<file path="config.mk">
export PLATFORM = asap7
export DESIGN_NAME = morse_keyer_decoder
export DESIGN_NICKNAME = d
export VERILOG_FILES = /design/src/rtl/morse_keyer_decoder.sv
export SDC_FILE = /design/constraint.sdc
export NUM_CORES = 1
export LEC_CHECK = 0
export BUFFER_PORTS_ARGS = -buffer_cell BUFx4_ASAP7_75t_R
export CORE_UTILIZATION = 37
export CORNER = TC
export CTS_CLUSTER_DIAMETER = 15
export DETAILED_ROUTE_END_ITERATION = 6
export PLACE_DENSITY = 0.52
export SYNTH_ARGS = -nofsm -noshare
export SYNTH_HDL_FRONTEND = slang
export SYNTH_SLANG_ARGS = --single-unit
</file>
<file path="constraint.sdc">
# times in ps, capacitances in fF
create_clock -name clk -period 280 [get_ports clk]
set_input_delay 42 -clock clk [delete_from_list [all_inputs] [get_ports clk]]
set_output_delay 42 -clock clk [all_outputs]
set_load 1 [all_outputs]
</file>
<file path="src/rtl/morse_keyer_decoder.sv">
// Morse keyer decoder: times marks and gaps of a synchronised key level, classifies
// dots/dashes, assembles letters and flags letter and word gaps.
module morse_keyer_decoder #(
  parameter int UNIT_CLKS  = 4,
  parameter int DASH_UNITS = 3,
  parameter int LGAP_UNITS = 3,
  parameter int WGAP_UNITS = 7,
  parameter int MAX_SYMS   = 6
) (
  input  logic                clk,
  input  logic                reset,
  input  logic                b,
  output logic                dot,
  output logic                dash,
  output logic                lg,
  output logic                wg,
  output logic [MAX_SYMS-1:0] code_out,
  output logic [4:0]          code_len,
  output logic                err,
  output logic                busy
);

  localparam int WGAP_CLKS = WGAP_UNITS * UNIT_CLKS;
  localparam int CW        = $clog2(WGAP_CLKS + 1);

  localparam logic [CW-1:0] CNT_SAT  = CW'(WGAP_CLKS);
  localparam logic [CW-1:0] DASH_TH  = CW'(DASH_UNITS * UNIT_CLKS);
  localparam logic [CW-1:0] LGAP_TH  = CW'(LGAP_UNITS * UNIT_CLKS);
  // LGAP restarts the counter, so it only has to cover the rest of the word gap.
  localparam logic [CW-1:0] WREST_TH = CW'(WGAP_CLKS - LGAP_UNITS * UNIT_CLKS);
  localparam logic [CW-1:0] CNT_ONE  = CW'(1);
  localparam logic [4:0]    MAX_LEN  = 5'(MAX_SYMS);

  typedef enum logic [1:0] {
    ST_IDLE = 2'b00,
    ST_MARK = 2'b01,
    ST_GAP  = 2'b10,
    ST_LGAP = 2'b11
  } state_t;

  state_t              state_q, state_d;
  logic [CW-1:0]       cnt_q, cnt_d, cnt_inc_s;
  logic [MAX_SYMS-1:0] code_q, code_d;
  logic [4:0]          len_q, len_d;
  logic [MAX_SYMS-1:0] code_out_q, code_out_d;
  logic [4:0]          code_len_q, code_len_d;
  logic                dot_q, dot_d;
  logic                dash_q, dash_d;
  logic                lg_q, lg_d;
  logic                wg_q, wg_d;
  logic                err_q, err_d;
  logic                busy_q, busy_d;
  logic                sym_s;

  function automatic logic [MAX_SYMS-1:0] shift_in(input logic [MAX_SYMS-1:0] code,
                                                   input logic sym);
    logic [MAX_SYMS-1:0] r;
    r    = code << 1;
    r[0] = sym;
    return r;
  endfunction

  assign cnt_inc_s = (cnt_q == CNT_SAT) ? CNT_SAT : cnt_q + CNT_ONE;
  assign sym_s     = (cnt_q >= DASH_TH);

  // Next-state, counter, letter assembly and pulse generation.
  always_comb begin
    state_d    = state_q;
    cnt_d      = cnt_inc_s;
    code_d     = code_q;
    len_d      = len_q;
    code_out_d = code_out_q;
    code_len_d = code_len_q;
    dot_d      = 1'b0;
    dash_d     = 1'b0;
    lg_d       = 1'b0;
    wg_d       = 1'b0;
    err_d      = 1'b0;
    case (state_q)
      ST_IDLE: begin
        if (b) begin
          state_d = ST_MARK;
          cnt_d   = CNT_ONE;
        end else begin
          cnt_d = '0;
        end
      end
      ST_MARK: begin
        if (b) begin
          cnt_d = cnt_inc_s;
        end else begin
          dash_d  = sym_s;
          dot_d   = ~sym_s;
          state_d = ST_GAP;
          cnt_d   = CNT_ONE;
          if (len_q < MAX_LEN) begin
            code_d = shift_in(code_q, sym_s);
            len_d  = len_q + 5'd1;
          end else begin
            err_d = 1'b1;
          end
        end
      end
      ST_GAP: begin
        if (b) begin
          state_d = ST_MARK;
          cnt_d   = CNT_ONE;
        end else if (cnt_inc_s == LGAP_TH) begin
          lg_d       = 1'b1;
          code_out_d = code_q;
          code_len_d = len_q;
          code_d     = '0;
          len_d      = 5'd0;
          state_d    = ST_LGAP;
          cnt_d      = '0;
        end else begin
          cnt_d = cnt_inc_s;
        end
      end
      ST_LGAP: begin
        if (b) begin
          state_d = ST_MARK;
          cnt_d   = CNT_ONE;
        end else if (cnt_inc_s == WREST_TH) begin
          wg_d    = 1'b1;
          state_d = ST_IDLE;
          cnt_d   = '0;
        end else begin
          cnt_d = cnt_inc_s;
        end
      end
      default: begin
        state_d = ST_IDLE;
        cnt_d   = '0;
      end
    endcase
    busy_d = (state_d != ST_IDLE);
  end

  // State, counter, letter and output registers.
  always_ff @(posedge clk or posedge reset) begin
    if (reset) begin
      state_q    <= ST_IDLE;
      cnt_q      <= '0;
      code_q     <= '0;
      len_q      <= 5'd0;
      code_out_q <= '0;
      code_len_q <= 5'd0;
      dot_q      <= 1'b0;
      dash_q     <= 1'b0;
      lg_q       <= 1'b0;
      wg_q       <= 1'b0;
      err_q      <= 1'b0;
      busy_q     <= 1'b0;
    end else begin
      state_q    <= state_d;
      cnt_q      <= cnt_d;
      code_q     <= code_d;
      len_q      <= len_d;
      code_out_q <= code_out_d;
      code_len_q <= code_len_d;
      dot_q      <= dot_d;
      dash_q     <= dash_d;
      lg_q       <= lg_d;
      wg_q       <= wg_d;
      err_q      <= err_d;
      busy_q     <= busy_d;
    end
  end

  assign dot      = dot_q;
  assign dash     = dash_q;
  assign lg       = lg_q;
  assign wg       = wg_q;
  assign err      = err_q;
  assign busy     = busy_q;
  assign code_out = code_out_q;
  assign code_len = code_len_q;

endmodule

</file>
==> impl_metrics.ini, run 1 <==
[timing]
slew_violations = 0
fin_tns_setup_ps = 0
timing.final.crit_share_pct = 92.3
worst_slew_pin_slew_ps = 110
fmax_mhz = 3870
setup_viol = 0
rsz0062_at_grt = no
timing.final.hold_violations = 0
slew-limit-headroom_pct = 65.6
skew_ps = 4.93
period_minus_slack_ps = 259

[cells_and_area]
final_nets = 233
syn2layout_area_growth_pct = 24.5
antenna_cells = 0
drive_gt1_share_pct = 29.0

[die]
die_w_um = 10.3
die_area_um2 = 105
pin_count = 20
fp-row-count = 30
core_um2 = 66.5
die_h_um = 10.3
start_util_pct = 37.9

[global_routing]
grt_max_degree = 36
grt_pass1_vias = 1572
overflow = 0
grt_pass1_wl_um = 706
grt_usage_pct = 5.40

[detailed_routing]
vias = 1616
wire_per_inst_um = 1.45
ant_nets = 0
finalWirelength_um = 421
drtIter0Drc = 28
drc = 0
dr.pass1.iters = 2
avgViaCountPerCell = 5.55

[synthesis]
ys_top_cells_by_area = DFFASRHQNx1, NAND2x1, OA21x2, INVx1, OAI21x1
synth_area_per_cell_um2 = 0.151
async_flop_share_pct = 100
synthTopCellsByCount = DFFASRHQNx1, INVx1, NAND2x1, OA21x2
yosys_register_bits = 35
synth.most_common_cell = DFFASRHQNx1
ys_warn_count = 1
yosys.area.top_type_share_pct = 52.6
syn_inst = 167
netlist_area_um2 = 25.2
synth_cell_types = 29
synthFlopType = DFFASRHQNx1
yosys.area.top_type = DFFASRHQNx1
ys_seq_area_share_pct = 52.6

[clock_network]
cts_setup_buffers = 0
root_buffer = BUFx2
clock_path_buffers = 2
post_cts_resize_count = 0
clkTransAtPathRegs_ps = 34
insertion_delay_ps = 53
cts_tree = built
hold_buffers = 0
cts_buffers = 5
cts.sinks = 35
h-tree-depth = 2

[power_and_ir_drop]
p_sw_share_pct = 37.0
p_clk_share_pct = 25.9
intPower_mw = 0.237
power_density_nw_per_um2 = 12000
p_leak_nw = 22.9
p_seq_share_pct = 42.2
switchingPower_mw = 0.139
total_power_mw = 0.376
irDropWorstVdd_uv = 2650
pwr-share-comb_pct = 31.9

[min_path]
hold_class = in -> async

[placed_design]
routabilityCongestion = 0.519
port-buffer-count = 19
dp_hpwl_um = 308

[critical_path]
crit_type = reg -> reg
r2r_slack_ps = 21
cp.required_ps = 318
critPathLaunchType = flop
r2r_end = code_len[4]$_DFFE_PP0P_
crit_path_end_kind = flop
cp_max_fo = 20
reg2regPathDepth = 5
reg2reg_from = cnt_q[0]$_DFF_PP0_
cp.arrival_ps = 296

[status]
status = finished clean

[flow_run]
maxCapViolCount = 0
-- sequential cells by signal, indices dropped and copies added, names as in the netlist --
signal    cells
code_q        6
len_q         5
err           1
dot           1
code_len      5
state_q       2
wg            1
code_out      6
lg            1
busy          1
cnt_q         5
dash          1
-- worst max-delay path, stage by stage (launching register included) --
cell,delay (ps)
DFFASRHQNx1,67
INVx1,19
AND5x2,51
AND3x1,29
BUFx3,38
OA21x2,33
-- worst max path at each step --
stage	from	endpoint	slack, ps	depth (start not counted)
after floorplan	len_q[1]$_DFFE_PP0P_	len_q[1]$_DFFE_PP0P_	26	5
after CTS	cnt_q[0]$_DFF_PP0_	code_out[0]$_DFFE_PP0P_	23	5
after detailed placement	len_q[3]$_DFFE_PP0P_	len_q[1]$_DFFE_PP0P_	24	5
after global routing	cnt_q[0]$_DFF_PP0_	code_len[3]$_DFFE_PP0P_	11	5
after global placement	len_q[3]$_DFFE_PP0P_	len_q[1]$_DFFE_PP0P_	26	5
final	cnt_q[0]$_DFF_PP0_	code_len[4]$_DFFE_PP0P_	21	5
-- metal layers --
| layer | share of wire [%] | track usage, % | routed length [um] | up-vias |
|---|---|---|---|---|
| M4 | 6.7 | 2.19 | 28 | 15 |
| M6 | 0 | 0 | 0 | 0 |
| M5 | 3.1 | 1.91 | 13 | 0 |
| M7 | 0 | 0 | 0 | - |
| M3 | 48 | 10.5 | 202 | 52 |
| M2 | 42 | 12.0 | 176 | 914 |
| M1 | - | - | - | 635 |
-- kinds of logic after synthesis --
family	after synthesis	synth area share, %
compound gates	37	16.4
xor+xnor	2	1.27
buf+inv	37	8.04
flops	35	52.6
other cells	1	0.174
simple gates	55	21.5
-- metrics by stage --
step	area, um2	setup slack, ps	hold WS (ps)	utilization [%]	std cells
6_report	31.4	21.4	28.3	47.2	291
5_1_grt	31.4	11.3	24.6	47.2	291
4_1_cts	31.4	23.3	25.6	47.2	291
3_5_place_dp	30.6	23.7	59.1	46.0	283
3_3_place_gp	30.6	26.3	59.1	46.0	283
2_1_floorplan	26.7	26.2	56.8	-	201
-- power groups by stage --
| stage | clock, mW | sequential (mW) | combinational (mW) |
|---|---|---|---|
| finish | 0.0975 | 0.159 | 0.120 |
| global route | 0.103 | 0.161 | 0.127 |
| CTS | 0.0987 | 0.159 | 0.121 |
| detailed placement | 0 | 0.163 | 0.120 |
| global placement | 0 | 0.162 | 0.119 |
| floorplan | 0 | 0.164 | 0.0940 |
-- cell type report --
cell class | instances | area, um2
fillers | 359 | 35.1
flip-flops and latches | 35 | 13.3
multi-input cells | 94 | 9.87
repair buffers | 29 | 2.81
well taps | 60 | 1.75
tie cells | 35 | 1.53
inverters | 30 | 1.33
clock buffers | 7 | 0.744
clock inverters | 1 | 0.0729
-- cell usage in the layout (no fill, tap or decap), types with 2 or more instances in the layout --
| cell | synthesis | final |
|---|---|---|
| DFFASRHQNx1 | 35 | 35 |
| TIEHIx1 | 1 | 35 |
| INVx1 | 29 | 29 |
| BUFx4 | 0 | 19 |
| NAND2x1 | 17 | 17 |
| OA21x2 | 14 | 14 |
| BUFx3 | 3 | 10 |
| OR3x1 | 8 | 8 |
| OR4x1 | 8 | 8 |
| AND3x1 | 7 | 7 |
| OAI21x1 | 7 | 7 |
| AO21x1 | 7 | 7 |
| AND2x2 | 5 | 5 |
| BUFx2 | 2 | 5 |
| NOR2x1 | 4 | 4 |
| OA211x2 | 2 | 2 |
| AOI21x1 | 2 | 2 |
| AOI22x1 | 2 | 2 |
| OR2x2 | 2 | 2 |
No activity file was read; power rests on OpenSTA's default activity.
==> run 2: changes to the inputs <==
--- a/config.mk
+++ b/config.mk
@@ -10,7 +10,7 @@
 export CORNER = TC
 export CTS_CLUSTER_DIAMETER = 15
 export DETAILED_ROUTE_END_ITERATION = 6
-export PLACE_DENSITY = 0.52
+export PLACE_DENSITY = 0.55
 export SYNTH_ARGS = -nofsm -noshare
 export SYNTH_HDL_FRONTEND = slang
 export SYNTH_SLANG_ARGS = --single-unit
==> run 2 against run 1 <==
  * Die area did not move
  * Sequential power barely moved
  * First-iteration DRC count fell by 25%
  * Non-clock buffer count did not move
  * Clock-buffer cell count rose by 1
  * Hold slack improved by 2.1 ps
  * Worst setup slack got worse by 0.82 ps
  * Largest power group unchanged
==> impl_metrics.ini, run 2 (synthesized netlist as in run 1, its figures left out) <==
[detailed_routing]
drc = 0
avgViaCountPerCell = 5.53
wire_per_inst_um = 1.40
ant_nets = 0
finalWirelength_um = 406
dr.pass1.iters = 3
drtIter0Drc = 21
vias = 1610

[global_routing]
grt_pass1_wl_um = 679
overflow = 0
grt_max_degree = 36
grt_usage_pct = 5.27
grt_pass1_vias = 1475

[critical_path]
r2r_end = code_len[3]$_DFFE_PP0P_
reg2regPathDepth = 4
cp_max_fo = 20
crit_type = reg -> reg
cp.required_ps = 315
reg2reg_from = cnt_q[2]$_DFF_PP0_
crit_path_end_kind = flop
cp.arrival_ps = 294
r2r_slack_ps = 21
critPathLaunchType = flop

[timing]
fmax_mhz = 3860
setup_slack_ps = 20.6
period_minus_slack_ps = 259
timing.final.hold_violations = 0
worst_slew_pin_slew_ps = 108
skew_ps = 4.15
timing.final.crit_share_pct = 92.6
setup_viol = 0
whs_ps = 30.4
fin_tns_setup_ps = 0
rsz0062_at_grt = no
slew_violations = 0
slew-limit-headroom_pct = 66.1

[clock_network]
insertion_delay_ps = 51
hold_buffers = 0
cts.sinks = 35
h-tree-depth = 2
root_buffer = BUFx2
post_cts_resize_count = 0
cts_tree = built
cts_setup_buffers = 0
clkTransAtPathRegs_ps = 30
cts_buffers = 5
clock_path_buffers = 2

[cells_and_area]
antenna_cells = 0
regArea_um2 = 13.3
finalNonFillerCells = 291
fillers = 379
syn2layout_area_growth_pct = 24.1
final_core_util_pct = 47.0
drive_gt1_share_pct = 29.0
final_cell_mix = DFFASRHQNx1, TIEHIx1, INVx1
final_nets = 233
final_area_um2 = 31.3
multi_input_area_um2 = 9.87

[die]
die_h_um = 10.3
core_um2 = 66.5
die_area_um2 = 105
die_w_um = 10.3
fp-row-count = 30
start_util_pct = 37.9
pin_count = 20

[status]
status = finished clean

[min_path]
hold_class = in -> async

[power_and_ir_drop]
p_seq_share_pct = 43.4
power_density_nw_per_um2 = 11700
irDropWorstVdd_uv = 3130
p_sw_share_pct = 36.9
switchingPower_mw = 0.135
p_clk_share_pct = 23.8
intPower_mw = 0.231
pwr-share-comb_pct = 32.8
total_power_mw = 0.365
p_leak_nw = 22.7

[placed_design]
placed_cell_area_um2 = 30.6
dp.cells = 283
pre_cts_slack_ps = 22.5
routabilityCongestion = 0.493
dp_hpwl_um = 291
port-buffer-count = 19

[flow_run]
maxCapViolCount = 0
==> run 2: how the worst max path moves through the flow <==
stage | startpoint | end | cells past startpoint | slack [ps]
floorplan | len_q[1]$_DFFE_PP0P_ | len_q[1]$_DFFE_PP0P_ | 5 | 26
global placement | len_q[3]$_DFFE_PP0P_ | len_q[1]$_DFFE_PP0P_ | 5 | 26
detailed placement | len_q[3]$_DFFE_PP0P_ | len_q[1]$_DFFE_PP0P_ | 5 | 22
CTS | cnt_q[0]$_DFF_PP0_ | code_len[3]$_DFFE_PP0P_ | 5 | 21
global route | cnt_q[2]$_DFF_PP0_ | code_len[0]$_DFFE_PP0P_ | 4 | 12
finish | cnt_q[2]$_DFF_PP0_ | code_len[3]$_DFFE_PP0P_ | 4 | 21
==> run 2: power groups by stage <==
stage / logic, mW / registers [mW] / clock network (mW)
after global placement: 0.120 / 0.163 / 0
after detailed placement: 0.120 / 0.163 / 0
after CTS: 0.120 / 0.159 / 0.0903
after floorplan: 0.0940 / 0.164 / 0
after global routing: 0.126 / 0.161 / 0.0942
final: 0.120 / 0.159 / 0.0868
==> run 2: cell type report <==
type | instances | share of cell area, %
Sequential cell | 35 | 42.4
Multi-Input combinational cell | 94 | 31.6
Timing Repair Buffer | 29 | 9.00
Tap cell | 60 | 5.59
Tie cell | 35 | 4.90
Inverter | 30 | 4.24
Clock buffer | 8 | 2.28
==> run 2: layer usage <==
| layer | vias up | GRT usage [%] | wire length, um |
|---|---|---|---|
| M1 | 635 | - | - |
| M2 | 903 | 11.9 | 176 |
| M3 | 59 | 9.60 | 185 |
| M4 | 13 | 2.43 | 31 |
| M5 | 0 | 2.07 | 12 |
| M6 | 0 | 0 | 0 |
| M7 | - | 0 | 0 |
==> run 2: worst max-delay path, cell delays in order (launching register included) <==
cell and delay, ps:
DFFASRHQNx1 80, AND5x2 55, AND3x1 29, BUFx3 39, OA21x2 33
==> run 3: changes to the inputs <==
--- a/config.mk
+++ b/config.mk
@@ -10,7 +10,7 @@
 export CORNER = TC
 export CTS_CLUSTER_DIAMETER = 15
 export DETAILED_ROUTE_END_ITERATION = 6
-export PLACE_DENSITY = 0.55
+export PLACE_DENSITY = 0.57
 export SYNTH_ARGS = -nofsm -noshare
 export SYNTH_HDL_FRONTEND = slang
 export SYNTH_SLANG_ARGS = --single-unit
==> constraint.sdc (replaced) <==
# times in ps, capacitances in fF
create_clock -name clk -period 210 [get_ports clk]
set_input_delay 31.5 -clock clk [delete_from_list [all_inputs] [get_ports clk]]
set_output_delay 31.5 -clock clk [all_outputs]
set_load 1 [all_outputs]
==> run 3 against run 2 <==
  * The run now ends with negative setup slack unresolved
  * Power grew 48%
  * Global-route usage grew 0.38 points
  * Sequential cell count is the same
  * Critical path depth grew 1
  * Critical endpoint is now code_len[2]$_DFFE_PP0P_
  * Highest routed layer unchanged
  * First-iteration DRC count grew 33%
  * Clock-buffer cell count shrank 1
  * Sequential share of layout area shrank 4.7 points
  * Clock skew grew 0.78 ps
  * Hold slack lost 12 ps
==> impl_metrics.ini, run 3 (synthesized netlist as in run 1, its figures left out) <==
[timing]
slew_violations = 0
whs_ps = 18.4
period_minus_slack_ps = 239
skew_ps = 4.94
rsz0062_at_grt = yes
slew-limit-headroom_pct = 67.5
timing.final.crit_share_pct = 114
setup_slack_ps = -29.5
setup_viol = 29
worst_slew_pin_slew_ps = 104
timing.final.hold_violations = 0
fmax_mhz = 4180
fin_tns_setup_ps = -585

[critical_path]
critPathTopFamily = simple AND/OR/NAND/NOR gates
cp_max_fo = 4
cpPeakStageDelay_ps = 76
critPathSlowestCell = DFFASRHQNx1
cp.buffers_inverters = 1
cp.arrival_ps = 275
critPathLaunchType = flop
crit_type = reg -> reg
crit_path_end_kind = flop
cp.required_ps = 246
worstPathCellList = BUFx3 -> OR5x1 -> OR3x1 -> NAND2x1 -> OA21x2

[detailed_routing]
dr.pass1.iters = 3
vias = 1767
wire_per_inst_um = 1.34
drc = 0
avgViaCountPerCell = 5.42
finalWirelength_um = 437
drtIter0Drc = 28
ant_nets = 0

[global_routing]
grt_max_degree = 36
grt_pass1_vias = 1621
grt_usage_pct = 5.65
overflow = 0
grt_pass1_wl_um = 727

[cells_and_area]
final_cell_mix = BUFx3, DFFASRHQNx1, TIEHIx1
regArea_um2 = 13.3
final_common_cell = BUFx3
final_core_util_pct = 52.9
antenna_cells = 0
final_nets = 268
multi_input_area_um2 = 10.2
fillers = 386
drive_gt1_share_pct = 39.5
syn2layout_area_growth_pct = 39.4

[status]
violations = negative setup slack
status = finished, violations left

[clock_network]
clkTransAtPathRegs_ps = 33
cts.sinks = 35
root_buffer = BUFx2
h-tree-depth = 2
clock_path_buffers = 2
cts_buffers = 5
hold_buffers = 0
insertion_delay_ps = 52
cts_tree = built

[power_and_ir_drop]
irDropWorstVdd_uv = 3460
p_leak_nw = 29.4
total_power_mw = 0.542
power_density_nw_per_um2 = 15400

[die]
pin_count = 20
core_um2 = 66.5
die_area_um2 = 105
die_w_um = 10.3
fp-row-count = 30
start_util_pct = 37.9
die_h_um = 10.3

[flow_run]
maxCapViolCount = 0

[placed_design]
port-buffer-count = 19
pre_cts_slack_ps = -27.9
routabilityCongestion = 0.520
dp_hpwl_um = 321

[min_path]
hold_class = in -> async
[run 3: cell count changes in the layout (fill, tap and decap cells not counted), moves of 2 or more]
cell / delta
BUFx6f: +7
AND3x1: -2
BUFx8: +2
AND3x4: +2
BUFx2: -2
BUFx3: +27
[run 3: final cells by class]
type | count | share of cell area [%]
flip-flops and latches | 35 | 37.8
clock inverters | 1 | 0.249
well taps | 60 | 4.98
tie cells | 35 | 4.36
repair buffers | 63 | 17.6
clock buffers | 7 | 2.03
inverters | 30 | 3.82
multi-input cells | 95 | 29.2
[run 3: worst paths after layout]
kind,startpoint,to,slack [ps],cells past startpoint
setup / recovery,cnt_q[1]$_DFF_PP0_,code_len[2]$_DFFE_PP0P_,-29,5
hold / removal,reset,err$_DFF_PP0_,18,3
setup reg to reg,cnt_q[1]$_DFF_PP0_,code_len[2]$_DFFE_PP0P_,-29,5
hold reg to reg,code_q[5]$_DFFE_PP0P_,code_q[5]$_DFFE_PP0P_,56,1
max in group asynchronous,reset,code_q[3]$_DFFE_PP0P_,162,3
min in group clk,b,lg$_DFF_PP0_,20,3
[run 3: metrics by stage]
stage | instance area (um2) | instances
floorplan | 26.7 | 201
CTS | 34.9 | 325
global route | 35.1 | 326
global placement | 32.9 | 308
finish | 35.1 | 326
detailed placement | 32.9 | 308
[run 3: worst min-delay path, cell delays in order]
cell   delay [ps]
BUFx4          22
INVx1           7
BUFx3          48
[run 3: routing by layer]
| layer | track usage, % | routed length [um] |
|---|---|---|
| M2 | 12.5 | 174 |
| M3 | 10.9 | 210 |
| M4 | 2.11 | 34 |
| M5 | 2.15 | 18 |
| M6 | 0 | 0 |
| M7 | 0 | 0 |
[run 3: power breakdown]
part	switching (mW)	internal, mW
Sequential	0.0283	0.182
Clock	0.0670	0.0583
Combinational	0.100	0.106
Total	0.195	0.347
[run 3: what timing repair did]
item                                    4_1_cts  5_1_grt
pin swaps                                    18        8
cloned                                        2        0
endpoints found under the setup margin       31       31
setup buffers                                 8        1
gates resized for setup                      10        2
